[config.mk]
export PLATFORM = ihp-sg13g2
export DESIGN_NAME = fetch_unit
export DESIGN_NICKNAME = d
export VERILOG_FILES = /design/src/rtl/fetch_unit_pkg.sv /design/src/rtl/fetch_unit_opcode_length.sv /design/src/rtl/fetch_unit.sv
export SDC_FILE = /design/constraint.sdc
export NUM_CORES = 1
export LEC_CHECK = 0
export BUFFER_PORTS_ARGS = -buffer_cell sg13g2_buf_2
export CAP_MARGIN = 20
export CORE_MARGIN = 24
export CORE_UTILIZATION = 56
export DETAILED_ROUTE_END_ITERATION = 16
export PLACE_DENSITY = 0.84
export RECOVER_POWER = 25
export SETUP_SLACK_MARGIN = 0.15
export SYNTH_ARGS = -nofsm -noshare
export SYNTH_HDL_FRONTEND = slang
export SYNTH_SLANG_ARGS = --single-unit
[constraint.sdc]
create_clock -name clk -period 2.5 [get_ports clk]
set_input_delay 0.75 -clock clk [delete_from_list [all_inputs] [get_ports clk]]
set_output_delay 0.75 -clock clk [all_outputs]
set_load 0.005 [all_outputs]
[src/rtl/fetch_unit_pkg.sv]
// Shared definitions for the fetch stage: state encodings, operand-length
// codes and the default reset-vector address.
package fetch_unit_pkg;

   // Fetch sequencer states: three reset-vector steps, then the per-instruction loop
   typedef enum logic [2:0] {
      ST_V0  = 3'd0,
      ST_V1  = 3'd1,
      ST_V2  = 3'd2,
      ST_OP  = 3'd3,
      ST_B0  = 3'd4,
      ST_B1  = 3'd5,
      ST_B2  = 3'd6,
      ST_RDY = 3'd7
   } fetch_state_t;

   // Number of operand bytes following an opcode
   localparam logic [1:0] LEN_0 = 2'd0;
   localparam logic [1:0] LEN_1 = 2'd1;
   localparam logic [1:0] LEN_2 = 2'd2;

   // Address of the reset-vector low byte; the high byte follows it
   localparam logic [15:0] RESET_VECTOR_DEFAULT = 16'hFFFC;

endpackage

[src/rtl/fetch_unit_opcode_length.sv]
// Combinational operand-length decode for a 6502 opcode (aaa bbb cc).
// The cc=11 column holds no documented instruction and is flagged illegal.
module opcode_length
   import fetch_unit_pkg::*;
(
   input  logic [7:0] opcode,
   output logic [1:0] len,
   output logic       illegal
);

   logic [2:0] aaa;
   logic [2:0] bbb;
   logic [1:0] cc;

   assign aaa = opcode[7:5];
   assign bbb = opcode[4:2];
   assign cc  = opcode[1:0];

   // Map the addressing-mode field of each opcode group to its operand count
   always_comb begin
      len     = LEN_0;
      illegal = 1'b0;
      case (cc)
         2'b01: begin
            if (bbb == 3'b011 || bbb == 3'b110 || bbb == 3'b111) len = LEN_2;
            else                                                 len = LEN_1;
         end
         2'b10: begin
            if (bbb == 3'b011 || bbb == 3'b111)                       len = LEN_2;
            else if (bbb == 3'b000 || bbb == 3'b001 || bbb == 3'b101) len = LEN_1;
            else                                                      len = LEN_0;
         end
         2'b00: begin
            if (bbb == 3'b011 || bbb == 3'b111)                       len = LEN_2;
            else if (bbb == 3'b001 || bbb == 3'b100 || bbb == 3'b101) len = LEN_1;
            else if (bbb == 3'b000) begin
               // JSR carries an absolute target; LDY/CPY/CPX immediate carry one byte
               if (aaa == 3'b001)                                        len = LEN_2;
               else if (aaa == 3'b101 || aaa == 3'b110 || aaa == 3'b111) len = LEN_1;
               else                                                      len = LEN_0;
            end
            else len = LEN_0;
         end
         default: begin
            len     = LEN_0;
            illegal = 1'b1;
         end
      endcase
   end

endmodule

[src/rtl/fetch_unit.sv]
// Instruction fetch stage feeding the 6502 decoder. Loads the PC from the
// reset vector, then fetches opcode plus 0-2 operand bytes per instruction.
//
// Decoder handshake: instruction_ready is a level that is high only in the
// ready state, while instruction/addr/illegal are held stable. The decoder
// completes the transfer by raising instruction_done in a cycle where
// instruction_ready is high; done in any other cycle has no effect. pc_load
// is only honoured together with that completing done. The cycle after the
// transfer always drives instruction_ready low, so every new instruction is
// presented with a fresh rising edge.
//
// Memory reads: an address is issued with mem_rd_en in one cycle and the
// byte is expected on mem_data_in during the following cycle.
module fetch_unit
   import fetch_unit_pkg::*;
#(
   parameter int                    REG_WIDTH    = 8,
   parameter int                    ADDR_WIDTH   = 16,
   parameter logic [ADDR_WIDTH-1:0] RESET_VECTOR = RESET_VECTOR_DEFAULT
)(
   input  logic                  clk,
   input  logic                  reset,
   output logic [ADDR_WIDTH-1:0] mem_addr,
   output logic                  mem_rd_en,
   input  logic [REG_WIDTH-1:0]  mem_data_in,
   output logic [REG_WIDTH-1:0]  instruction,
   output logic [ADDR_WIDTH-1:0] addr,
   output logic                  instruction_ready,
   input  logic                  instruction_done,
   input  logic                  pc_load,
   input  logic [ADDR_WIDTH-1:0] pc_in,
   output logic [ADDR_WIDTH-1:0] pc_out,
   output logic                  illegal
);

   localparam logic [ADDR_WIDTH-1:0] ONE = ADDR_WIDTH'(1);

   fetch_state_t          state;
   fetch_state_t          state_next;
   logic [ADDR_WIDTH-1:0] pc;
   logic [REG_WIDTH-1:0]  vec_lo;
   logic [1:0]            len_q;
   logic [1:0]            dec_len;
   logic                  dec_illegal;

   // Length decode looks at the byte arriving in B0, which is the opcode
   opcode_length u_opcode_length (
      .opcode  (mem_data_in),
      .len     (dec_len),
      .illegal (dec_illegal)
   );

   assign pc_out = pc;

   // State register
   always_ff @(posedge clk) begin
      if (reset) state <= ST_V0;
      else       state <= state_next;
   end

   // Next-state logic and per-state memory request / ready strobe
   always_comb begin
      state_next        = state;
      mem_addr          = '0;
      mem_rd_en         = 1'b0;
      instruction_ready = 1'b0;
      case (state)
         ST_V0: begin
            mem_addr   = RESET_VECTOR;
            mem_rd_en  = 1'b1;
            state_next = ST_V1;
         end
         ST_V1: begin
            mem_addr   = RESET_VECTOR + ONE;
            mem_rd_en  = 1'b1;
            state_next = ST_V2;
         end
         ST_V2: state_next = ST_OP;
         ST_OP: begin
            mem_addr   = pc;
            mem_rd_en  = 1'b1;
            state_next = ST_B0;
         end
         ST_B0: begin
            if (dec_len != LEN_0) begin
               mem_addr   = pc;
               mem_rd_en  = 1'b1;
               state_next = ST_B1;
            end
            else state_next = ST_RDY;
         end
         ST_B1: begin
            if (len_q == LEN_2) begin
               mem_addr   = pc;
               mem_rd_en  = 1'b1;
               state_next = ST_B2;
            end
            else state_next = ST_RDY;
         end
         ST_B2: state_next = ST_RDY;
         ST_RDY: begin
            instruction_ready = 1'b1;
            if (instruction_done) state_next = ST_OP;
         end
         default: state_next = ST_V0;
      endcase
   end

   // Datapath: capture returning bytes and advance the PC once per issued read
   always_ff @(posedge clk) begin
      if (reset) begin
         pc          <= '0;
         vec_lo      <= '0;
         len_q       <= LEN_0;
         instruction <= '0;
         addr        <= '0;
         illegal     <= 1'b0;
      end
      else begin
         case (state)
            ST_V1: vec_lo <= mem_data_in;
            ST_V2: pc     <= {mem_data_in, vec_lo};
            ST_OP: pc     <= pc + ONE;
            ST_B0: begin
               instruction <= mem_data_in;
               len_q       <= dec_len;
               illegal     <= dec_illegal;
               addr        <= '0;
               if (dec_len != LEN_0) pc <= pc + ONE;
            end
            ST_B1: begin
               addr <= {{(ADDR_WIDTH-REG_WIDTH){1'b0}}, mem_data_in};
               if (len_q == LEN_2) pc <= pc + ONE;
            end
            ST_B2: addr <= {mem_data_in, addr[REG_WIDTH-1:0]};
            ST_RDY: begin
               // A jump replaces the sequential PC only when the decoder retires the instruction
               if (instruction_done && pc_load) pc <= pc_in;
            end
            default: ;
         endcase
      end
   end

endmodule

==> summary.txt, run 1 <==
Die
  • Die Wd: 157 um
  • Number of well taps: 0
  • Initial core utilization: 57.7%
  • Core box area: 0.0115 mm^2
  • Std-Cell Rows: 28
  • Die Y: 157 um
  • Die area: 0.0247 mm^2
  • # IOs: 87

Synthesis
  • Mapped Avg Cell Area: 13.6 um^2
  • Sequential area share after synthesis: 39.7%
  • Cell count after synthesis: 488
  • Netlist cell types: 33
  • Yosys warning count: 1
  • #FFs+latches synth: 54
  • Synthesized area: 0.00666 mm^2
  • Main synth FF type: dfrbpq_1

Clock network
  • Root buf cell: buf_4
  • Clk buf depth: 2
  • Number of buffers created by CTS: 9
  • Hold buffers post-CTS: 0
  • Sink Count: 54
  • Max H-tree Level: 3
  • TritonCTS clock tree: done
  • Clock latency at the later pin of the worst-skew pair: 240 ps
  • Clock transition at path regs: 50 ps

Power
  • Peak supply drop: 2550 uV
  • LEAKAGE: 255 nW
  • Pwr per Cell Area: 235 mW/mm^2
  • Power Total: 1.89 mW

Finish
  • Synth-to-layout area growth: 20.8%
  • Commonest non-fill, non-tap cell in the layout: buf_1
  • Fraction of layout cells with a size suffix above 1: 14.2%
  • Final nets: 684
  • Diodes inserted: 0
  • # fillers: 595
  • Post-Layout Cell Count: 656
  • Most frequent cells in the layout: buf_1 (83), nand2_1 (73), buf_2 (71)

Min path
  • Min-Delay Startpoint: instruction[3]$_SDFFE_PP0P_
  • Tightest Hold Check Type: reg2reg

Timing
  • Final hold violation count: 0
  • Setup Skew: 10.1 ps
  • Tcrit/Tclk final: 101%
  • RSZ-0062 raised after global routing: true
  • Fin. max-slew vios: 0
  • Slew headroom: 84.5%
  • Hold Slack: 299 ps
  • Max-fanout violation count: 0
  • Min Tclk post-route: 2530 ps
  • Final setup viols: 13
  • Max frequency: 395 MHz
  • Worst Slack Setup Final: -30.6 ps
  • Setup_tns: -294 ps
  • Worst Max-Slew Pin Slew: 389 ps

Routing
  • Number of DRC markers in iteration 0: 451
  • Wirelength per Cell: 25.9 um
  • Routed Antenna Nets: 0
  • WL final: 17,000 um
  • # DRC: 0
  • Vias per inst: 6.23
  • DR pass1 iterations: 4
  • Via count: 4,090

Worst setup path
  • WP data arrival: 1780 ps
  • Worst R2R Start: state[1]$_SDFFE_PP0P_
  • Crit Path Class: in2out
  • Slowest library cell on the worst path: a221oi_1
  • WP data required: 1750 ps
  • Crit path largest cell delay: 180 ps
  • Worst setup path startpoint: mem_data_in[2]
  • Crit path cell chain: buf_16 -> nand2b_1 -> a221oi_1 -> a21oi_2 -> o21ai_1 -> nand3_1 -> buf_4 -> buf_8 -> a21o_1 -> buf_2
  • Crit Path Max Fanout: 8
  • CP endpoint kind: primary output
  • Startpoint types: input port

GRT
  • Total Routing Usage GR: 9.41%
  • First-pass GRT wire length: 26,300 um
  • Largest net degree at the start of global routing: 9
  • Initial antenna violation count: 0
  • Gr ovfl total: 0
  • Number of global-route vias before repair: 3,888

Outcome
  • Failing checks: negative setup slack
  • Status: finished with violations

Place
  • Port-buffer cells: 86
  • Routability congestion estimate: 0.538
  • DP Wirelength: 13,500 um
  • Placed insts: 638

Flow run
  • # Max-Cap Violations: 0
==> synth_stat cells (2+ instances only) <==
library cell	instances	area [um^2]
buf_1	35	254
buf_8	3	70.8
a21o_1	19	241
inv_1	19	103
buf_16	2	90.7
and2_1	20	181
nand3_1	22	200
nor2b_1	2	18.1
buf_4	5	72.6
nand3b_1	3	38.1
buf_2	11	99.8
nor4_1	3	32.7
nor2_1	26	189
nand4_1	8	87.1
a221oi_1	8	116
nand2b_1	3	27.2
and3_1	5	63.5
a21oi_1	55	499
dfrbpq_1	54	2650
nor3_1	19	172
o21ai_1	62	562
nor2_2	2	21.8
nand2_1	74	537
a22oi_1	19	206
==> timing repair <==
| item | CTS | global route |
|---|---|---|
| endpoints found under the setup margin | 17 | 17 |
| resized for setup | 11 | 0 |
| setup buffers | 5 | 2 |
| endpoints found under the hold margin | 0 | 0 |
| pin swaps | 5 | 0 |
==> path summary, 6_finish.rpt <==
kind / end / slack, ps / cells after the start
max: mem_addr[4] / -30 / 10
min: instruction[3]$_SDFFE_PP0P_ / 300 / 2
max reg2reg: pc_out[8]$_SDFFE_PP0P_ / 830 / 8
min reg2reg: instruction[3]$_SDFFE_PP0P_ / 300 / 2
==> sequential cells by signal, indices dropped and copies added, names as in the netlist <==
signal,count
illegal,1
vec_lo,8
len_q,2
pc_out,16
addr,16
instruction,8
state,3
==> power by group <==
part | switching [mW] | total [mW] | internal [mW]
combinational | 0.204 | 0.337 | 0.133
clock | 0.183 | 0.318 | 0.135
sequential | 0.0236 | 1.23 | 1.21
total | 0.410 | 1.89 | 1.48
==> stage by stage <==
| step | cell area, um^2 | setup slack (ps) | util, % |
|---|---|---|---|
| final | 8040 | -30.6 | 69.7 |
| after floorplan | 7050 | 151 | - |
| after global routing | 8040 | -103 | 69.7 |
| after CTS | 8050 | -22.0 | 69.8 |
| after global placement | 7750 | -15.3 | 67.2 |
| after detailed placement | 7750 | -64.1 | 67.2 |
==> logic make-up (layout without fill, tap and decap cells) <==
kind of cell	count (synthesis)	after routing	share of synthesized area [%]
AND/OR/NAND/NOR	193	193	24.9
AO/OA/AOI/OAI	164	164	24.6
buffers and inverters	75	190	10.4
flip-flops	54	54	39.7
other	1	54	0.109
multiplexers	1	1	0.273
==> layer usage <==
layer / vias up / wire length (um) / track usage (%)
Metal3: 240 / 7480 / 14.1
Metal1: 2019 / - / -
Metal2: 1825 / 8140 / 24.5
Metal5: - / 26 / 0
Metal4: 6 / 1360 / 0.262
==> layout make-up <==
class	count	area, um^2	share of cell area, %
tie	54	392	4.87
multi-input combinational	358	3330	41.3
inverter	19	103	1.29
timing repair buffer	160	1440	17.8
sequential	54	2650	32.9
clock inverter	2	10.9	0.135
clock buffer	9	131	1.62
==> worst max-delay path, delay by kind of cell <==
family | cells | cell delay [ps]
and+or+nand+nor | 2 | 200
AOI/OAI and AO/OA | 4 | 470
buffers and inverters | 4 | 360
(Power assumes the default switching activity.)
==> run 2, diff against run 1 <==
ABC_AREA = 1   (was default)
CORE_UTILIZATION = 53   (was 56)
PLACE_DENSITY = 0.83   (was 0.84)
==> run 2 against run 1 <==
- the flow still finishes with violations (negative setup slack)
- combinational power fell by 3%
- critical path depth rose by 2
- synthesized cell count fell by 27%
- maximum frequency fell by 0.95%
- worst hold slack got worse by 3.6 ps
- global-route usage fell by 0.81 points
- worst setup slack got worse by 24 ps
==> summary.txt, run 2 <==
Die
  • Die Wd: 147 um (was 157 um)
  • Die Y: 147 um (was 157 um)
  • Std-Cell Rows: 25 (was 28)
  • Die area: 0.0216 mm^2 (was 0.0247 mm^2)
  • Number of well taps: 0 (unchanged)
  • Core box area: 0.00934 mm^2 (was 0.0115 mm^2)
  • # IOs: 87 (unchanged)
  • Initial core utilization: 55.7% (was 57.7%)

Timing
  • Tcrit/Tclk final: 102% (was 101%)
  • Worst Max-Slew Pin Slew: 309 ps (was 389 ps)
  • RSZ-0062 raised after global routing: true (unchanged)
  • Max frequency: 391 MHz (was 395 MHz)
  • Final setup viols: 15 (was 13)
  • Hold Slack: 296 ps (was 299 ps)
  • Setup_tns: -584 ps (was -294 ps)
  • Min Tclk post-route: 2550 ps (was 2530 ps)
  • Final hold violation count: 0 (unchanged)
  • Fin. max-slew vios: 0 (unchanged)
  • Slew headroom: 87.7% (was 84.5%)
  • Setup Skew: 6.22 ps (was 10.1 ps)
  • Max-fanout violation count: 0 (unchanged)
  • Worst Slack Setup Final: -54.8 ps (was -30.6 ps)

Synthesis
  • Main synth FF type: dfrbpq_1 (unchanged)
  • Post-synth top area cell: dfrbpq_1 (unchanged)
  • Synth top area share: 50.8% (was 39.7%)
  • Synthesized area: 0.00521 mm^2 (was 0.00666 mm^2)
  • Yosys warning count: 1 (unchanged)
  • Most frequent cells after synthesis: dfrbpq_1 (54), o21ai_1 (51), inv_1 (48), nor2_1 (43), a21oi_1 (39) (was nand2_1 (74), o21ai_1 (62), a21oi_1 (55), dfrbpq_1 (54), buf_1 (35))
  • Top cells by area, synth: dfrbpq_1 (51%), o21ai_1 (8.9%), a21oi_1 (6.8%), nor2_1 (6.0%), inv_1 (5.0%) (was dfrbpq_1 (40%), o21ai_1 (8.4%), nand2_1 (8.1%), a21oi_1 (7.5%), buf_1 (3.8%))
  • Mapped Avg Cell Area: 14.7 um^2 (was 13.6 um^2)
  • Cell count after synthesis: 354 (was 488)
  • Sequential area share after synthesis: 50.8% (was 39.7%)
  • Netlist cell types: 23 (was 33)
  • Most common cell in the netlist: dfrbpq_1 (was nand2_1)
  • #FFs+latches synth: 54 (unchanged)

Power
  • LEAKAGE: 184 nW (was 255 nW)
  • Pwr per Cell Area: 280 mW/mm^2 (was 235 mW/mm^2)
  • Peak supply drop: 3620 uV (was 2550 uV)

GRT
  • Gr ovfl total: 0 (unchanged)
  • Total Routing Usage GR: 8.60% (was 9.41%)
  • Initial antenna violation count: 0 (unchanged)
  • Largest net degree at the start of global routing: 9 (unchanged)
  • First-pass GRT wire length: 21,000 um (was 26,300 um)
  • Number of global-route vias before repair: 3,139 (was 3,888)

Finish
  • # fillers: 459 (was 595)
  • Synth-to-layout area growth: 32.8% (was 20.8%)
  • Multi-input logic area: 0.00217 mm^2 (was 0.00333 mm^2)
  • Commonest non-fill, non-tap cell in the layout: buf_2 (was buf_1)
  • Post-Layout Cell Count: 539 (was 656)
  • Fraction of layout cells with a size suffix above 1: 21.0% (was 14.2%)
  • Final nets: 567 (was 684)
  • Most frequent cells in the layout: buf_2 (78), dfrbpq_1 (54), tiehi (54) (was buf_1 (83), nand2_1 (73), buf_2 (71))
  • Reg area: 0.00265 mm^2 (unchanged)
  • Diodes inserted: 0 (unchanged)

Place
  • Port-buffer cells: 86 (unchanged)
  • Routability congestion estimate: 0.555 (was 0.538)
  • DP Wirelength: 11,200 um (was 13,500 um)
  • Worst slack, placed: -52.4 ps (was -64.1 ps)
  • Placed insts: 526 (was 638)

Routing
  • Vias per inst: 5.88 (was 6.23)
  • Routed Antenna Nets: 0 (unchanged)
  • Wirelength per Cell: 25.7 um (was 25.9 um)
  • DR pass1 iterations: 4 (unchanged)
  • Number of DRC markers in iteration 0: 253 (was 451)
  • # DRC: 0 (unchanged)
  • WL final: 13,800 um (was 17,000 um)
  • Via count: 3,170 (was 4,090)

Worst setup path
  • WP data arrival: 1800 ps (was 1780 ps)
  • Worst reg2reg endpoint: pc_out[15]$_SDFFE_PP0P_ (was pc_out[8]$_SDFFE_PP0P_)
  • Crit Path Max Fanout: 4 (was 8)
  • Worst r2r path cells: 10 (was 8)
  • WP data required: 1750 ps (about the same)
  • Worst R2R Start: pc_out[1]$_SDFFE_PP0P_ (was state[1]$_SDFFE_PP0P_)
  • Crit Path Class: in2out (unchanged)
  • Startpoint types: input port (unchanged)
  • CP endpoint kind: primary output (unchanged)
  • R2r setup slk: 710 ps (was 830 ps)

Clock network
  • Root buf cell: buf_4 (unchanged)
  • Clk buf depth: 2 (unchanged)
  • Clock latency at the later pin of the worst-skew pair: 240 ps (about the same)
  • Hold buffers post-CTS: 0 (unchanged)
  • Max H-tree Level: 3 (unchanged)
  • Sink Count: 54 (unchanged)
  • TritonCTS clock tree: done (unchanged)
  • Number of buffers created by CTS: 9 (unchanged)
  • Clock transition at path regs: 50 ps (about the same)

Outcome
  • Failing checks: negative setup slack (unchanged)
  • Status: finished with violations (unchanged)

Min path
  • Tightest Hold Check Type: reg2reg (unchanged)
  • Hold path depth: 2 (unchanged)
  • Worst Hold End: vec_lo[3]$_SDFFE_PP0P_ (was instruction[3]$_SDFFE_PP0P_)
  • Min-Delay Startpoint: vec_lo[3]$_SDFFE_PP0P_ (was instruction[3]$_SDFFE_PP0P_)

Flow run
  • # Max-Cap Violations: 0 (unchanged)
[run 2: final cells by class]
type / instances / share of cell area, %
Tie cell: 54 / 5.67
Inverter: 49 / 3.96
Sequential cell: 54 / 38.3
Clock inverter: 2 / 0.157
Clock buffer: 9 / 1.89
Timing Repair Buffer: 139 / 18.7
Multi-Input combinational cell: 232 / 31.4
[run 2: worst max-delay path, cell delays in order]
cell     delay, ps
buf_16          60
nor2_2          70
o21ai_1         70
and2_1          80
o21ai_1        110
a21oi_2         90
nand2_2         50
nand2_2         60
nor2_2         170
buf_1          120
o21ai_1         80
buf_2          100
[run 2: timing repair]
item	4_1_cts	5_1_grt
setup buffers	2	0
hold endpoints to repair	0	0
pin swaps	10	7
endpoints found under the setup margin	17	17
resized for setup	17	6
[run 2: power by group]
group / total, mW / switching (mW) / internal, mW
combinational: 0.327 / 0.193 / 0.134
sequential: 1.29 / 0.0409 / 1.25
clock: 0.321 / 0.186 / 0.135
total: 1.94 / 0.420 / 1.52
[run 2: how the worst max path moves through the flow]
stage                    from      endpoint  depth (start not counted)
6_report       mem_data_in[4]   mem_addr[0]                         12
5_1_grt        mem_data_in[4]  mem_addr[14]                         12
4_1_cts        mem_data_in[4]  mem_addr[14]                         12
3_5_place_dp   mem_data_in[2]   mem_addr[8]                         12
3_3_place_gp   mem_data_in[2]   mem_addr[7]                         12
2_1_floorplan  mem_data_in[0]  mem_addr[10]                         10
[run 2: per-layer routing]
metal	wire length, um	global-route usage (%)
Metal5	0	0
Metal4	743	0.254
Metal3	6300	13.6
Metal2	6780	21.5
[run 2: cell families after synthesis]
| family | synth area share (%) |
|---|---|
| AND/OR/NAND/NOR | 17.2 |
| other | 0.139 |
| buffers and inverters | 7.84 |
| AO/OA/AOI/OAI | 24.0 |
| flip-flops | 50.8 |
[run 2: stage by stage]
stage	util (%)	cell area (um^2)	total power, mW
after global routing	74.0	6910	2.01
final	74.0	6910	1.94
after CTS	73.8	6900	1.94
after floorplan	-	5610	1.46
after global placement	70.7	6610	1.60
after detailed placement	70.7	6610	1.61
==> run 3, diff against run 2 <==
SYNTH_HIERARCHICAL = 1   (was default)
==> run 3 against run 2 <==
- the flow still finishes with violations (negative setup slack)
- clock power grew 3%
- final area rose by 9.2%
- via count is 12% higher
- critical endpoint is now len_q[1]$_SDFFE_PP0P_
- largest power group unchanged
- highest routed layer is now Metal5
==> summary.txt, run 3 <==
Power
  • Clock Power Share: 16.7% (was 16.6%)
  • Net Switching: 439 uW (was 420 uW)
  • Power Total: 1.98 mW (was 1.94 mW)
  • Int Power: 1.54 mW (was 1.52 mW)
  • LEAKAGE: 169 nW (was 184 nW)
  • Pwr per Cell Area: 263 mW/mm^2 (was 280 mW/mm^2)
  • Part of the power in combinational logic: 18.8% (was 16.9%)
  • Sequential Power Share: 64.5% (was 66.6%)
  • Sw Share: 22.1% (was 21.7%)
  • Peak supply drop: 2900 uV (was 3620 uV)

Worst setup path
  • CP endpoint kind: flip-flop (was primary output)
  • WP data arrival: 2960 ps (was 1800 ps)
  • Crit Path Max Fanout: 2 (was 4)
  • WP data required: 2620 ps (was 1750 ps)
  • Slowest library cell on the worst path: nand4_1 (was nor2_2)
  • Crit Path Class: in2reg (was in2out)
  • CP Depth: 32 (was 12)
  • Crit path largest cell delay: 140 ps (was 170 ps)
  • CP Buf/Inv Count: 28 (was 3)
  • Startpoint types: input port (unchanged)
  • Crit path top cell by count: buf_1 (was o21ai_1)
  • CP top delay family: buffers and inverters (was simple AND/OR/NAND/NOR gates)
  • Worst r2r path cells: 10 (unchanged)

Place
  • Placed cell area: 0.00661 mm^2 (about the same)
  • Worst slack, placed: -43.4 ps (was -52.4 ps)
  • Routability congestion estimate: 0.549 (was 0.555)
  • Port-buffer cells: 86 (unchanged)
  • DP Wirelength: 10,700 um (was 11,200 um)

Outcome
  • Failing checks: negative setup slack (unchanged)
  • Status: finished with violations (unchanged)

Routing
  • Routed Antenna Nets: 0 (unchanged)
  • WL Metal3: 6500 um (was 6300 um)
  • Via count: 3,550 (was 3,170)
  • Metal4 WL: 1510 um (was 743 um)
  • DR pass1 iterations: 5 (was 4)
  • Routed length on Metal2: 7830 um (was 6780 um)
  • Wirelength per Cell: 26.9 um (was 25.7 um)
  • # DRC: 0 (unchanged)
  • WL final: 15,900 um (was 13,800 um)
  • Number of DRC markers in iteration 0: 546 (was 253)
  • Vias per inst: 6.02 (was 5.88)

Clock network
  • Root buf cell: buf_4 (unchanged)
  • Number of buffers created by CTS: 9 (unchanged)
  • Clock transition at path regs: 60 ps (was 50 ps)
  • Max H-tree Level: 3 (unchanged)
  • TritonCTS clock tree: done (unchanged)
  • Clock latency at the later pin of the worst-skew pair: 240 ps (about the same)
  • Hold buffers post-CTS: 0 (unchanged)
  • Clk buf depth: 2 (unchanged)
  • Sink Count: 54 (unchanged)

Synthesis
  • Sequential area share after synthesis: 50.0% (was 50.8%)
  • Post-synthesis xor/xnor area fraction: 0% (unchanged)
  • Yosys warning count: 4 (was 1)
  • Post-synthesis compound-gate area fraction: 24.8% (was 24.0%)
  • Most common cell in the netlist: inv_1 (was dfrbpq_1)
  • Top cells by area, synth: dfrbpq_1 (50%), o21ai_1 (8.1%), a21oi_1 (6.0%), inv_1 (6.0%), nor2_1 (5.9%) (was dfrbpq_1 (51%), o21ai_1 (8.9%), a21oi_1 (6.8%), nor2_1 (6.0%), inv_1 (5.0%))
  • Synthesized area: 0.00529 mm^2 (was 0.00521 mm^2)
  • Post-synth top area cell: dfrbpq_1 (unchanged)
  • Synth top area share: 50.0% (was 50.8%)
  • Cell count after synthesis: 356 (was 354)
  • Post-synthesis simple-gate area fraction: 15.1% (was 17.2%)
  • Netlist cell types: 25 (was 23)
  • Largest family of logic cells by synthesized area: compound AO/OA/AOI/OAI gates (unchanged)
  • Most frequent cells after synthesis: inv_1 (58), dfrbpq_1 (54), o21ai_1 (47), nor2_1 (43), a21oi_1 (35) (was dfrbpq_1 (54), o21ai_1 (51), inv_1 (48), nor2_1 (43), a21oi_1 (39))
  • Mux share of post-synthesis cell area: 0% (unchanged)
  • Mapped Avg Cell Area: 14.9 um^2 (was 14.7 um^2)
  • #FFs+latches synth: 54 (unchanged)
  • Main synth FF type: dfrbpq_1 (unchanged)

Finish
  • Final nets: 618 (was 567)
  • Most frequent cells in the layout: buf_1 (91), buf_2 (81), inv_1 (54), dfrbpq_1 (54), tiehi (54) (was buf_2 (78), dfrbpq_1 (54), tiehi (54))
  • Synth-to-layout area growth: 42.7% (was 32.8%)
  • Final instance area: 0.00755 mm^2 (was 0.00691 mm^2)
  • Fraction of layout cells with a size suffix above 1: 23.7% (was 21.0%)
  • Post-layout util: 80.0% (was 74.0%)
  • Diodes inserted: 0 (unchanged)
  • Commonest non-fill, non-tap cell in the layout: buf_1 (was buf_2)

Timing
  • Max-fanout violation count: 0 (unchanged)
  • Tcrit/Tclk final: 114% (was 102%)
  • Fin. max-slew vios: 0 (unchanged)
  • Worst Slack Setup Final: -343 ps (was -54.8 ps)
  • Setup Skew: 9.65 ps (was 6.22 ps)
  • Min Tclk post-route: 2840 ps (was 2550 ps)
  • Final setup viols: 18 (was 15)
  • RSZ-0062 raised after global routing: true (unchanged)
  • Hold Slack: 304 ps (was 296 ps)
  • Slew headroom: 89.2% (was 87.7%)
  • Final hold violation count: 0 (unchanged)
  • Worst Max-Slew Pin Slew: 270 ps (was 309 ps)
  • Max frequency: 352 MHz (was 391 MHz)

GRT
  • Gr ovfl total: 0 (unchanged)
  • Total Routing Usage GR: 9.45% (was 8.60%)
  • Largest net degree at the start of global routing: 9 (unchanged)
  • Initial antenna violation count: 0 (unchanged)
  • First-pass GRT wire length: 23,000 um (was 21,000 um)
  • Number of global-route vias before repair: 3,387 (was 3,139)

Die
  • Die Y: 148 um (was 147 um)
  • Initial core utilization: 56.1% (was 55.7%)
  • Die area: 0.0219 mm^2 (was 0.0216 mm^2)
  • Number of well taps: 0 (unchanged)
  • Die Wd: 148 um (was 147 um)
  • Std-Cell Rows: 25 (unchanged)
  • Core box area: 0.00943 mm^2 (was 0.00934 mm^2)
  • # IOs: 87 (unchanged)

Min path
  • Tightest Hold Check Type: reg2reg (unchanged)
  • Hold path depth: 2 (unchanged)

Flow run
  • # Max-Cap Violations: 0 (unchanged)
-- run 3: changes by cell type after synthesis, sizes merged, moves of 3 or more --
cell    previous run  this run
o21ai             51        47
a22oi             20        23
inv               49        62
a21oi             40        35
nand3             13         8
a221oi            14        20
-- run 3: layer usage --
metal | part of all wire [%] | global-route usage, %
Metal5 | 0.26 | 0
Metal4 | 9.5 | 0.632
Metal3 | 41 | 14.0
Metal2 | 49 | 24.5
-- run 3: cells by family (layout without fill, tap and decap cells) --
kind of cell | after synthesis | in the layout
AOI/OAI and AO/OA | 127 | 127
DFF | 54 | 54
other | 1 | 54
buffers and inverters | 78 | 259
and+or+nand+nor | 96 | 96
-- run 3: area by class of cell --
cell class / instances / area, um^2
flip-flops and latches: 54 / 2650
multi-input cells: 223 / 2180
clock inverters: 2 / 10.9
tie cells: 54 / 392
repair buffers: 186 / 1810
fillers: 395 / 1890
inverters: 62 / 377
clock buffers: 9 / 131
-- run 3: tightest hold or removal path: cells and delay by family, from the launching register on --
kind / cells / cell delay (ps)
compound gates: 1 / 50
flops: 1 / 190
buf+inv: 1 / 40
-- run 3: what timing repair did --
item                                   CTS  global route
endpoints found under the hold margin    0             0
resized for setup                       35            30
pin swaps                               12            12
setup buffers                           52             3
setup endpoints to repair               16            19
-- run 3: through the flow --
stage / setup TNS, ps / std cells
global placement: 0 / 524
detailed placement: -426 / 524
CTS: 0 / 587
finish: -2780 / 590
global route: -3940 / 590
floorplan: 0 / 409
-- run 3: power by group through the flow --
stage / Clock [mW] / Combinational [mW] / Sequential (mW)
5_1_grt: 0.364 / 0.410 / 1.28
2_1_floorplan: 0 / 0.158 / 1.29
6_report: 0.330 / 0.373 / 1.28
4_1_cts: 0.328 / 0.334 / 1.28
3_3_place_gp: 0 / 0.281 / 1.29
3_5_place_dp: 0 / 0.289 / 1.29
-- run 3: path summary, 6_finish.rpt --
path                                             start                 endpoint  slack, ps
worst max-delay path                    mem_data_in[5]    len_q[1]$_SDFFE_PP0P_       -340
worst min register to register  vec_lo[1]$_SDFFE_PP0P_   vec_lo[1]$_SDFFE_PP0P_        300
worst max register to register  pc_out[1]$_SDFFE_PP0P_  pc_out[15]$_SDFFE_PP0P_        700
worst min-delay path            vec_lo[1]$_SDFFE_PP0P_   vec_lo[1]$_SDFFE_PP0P_        300
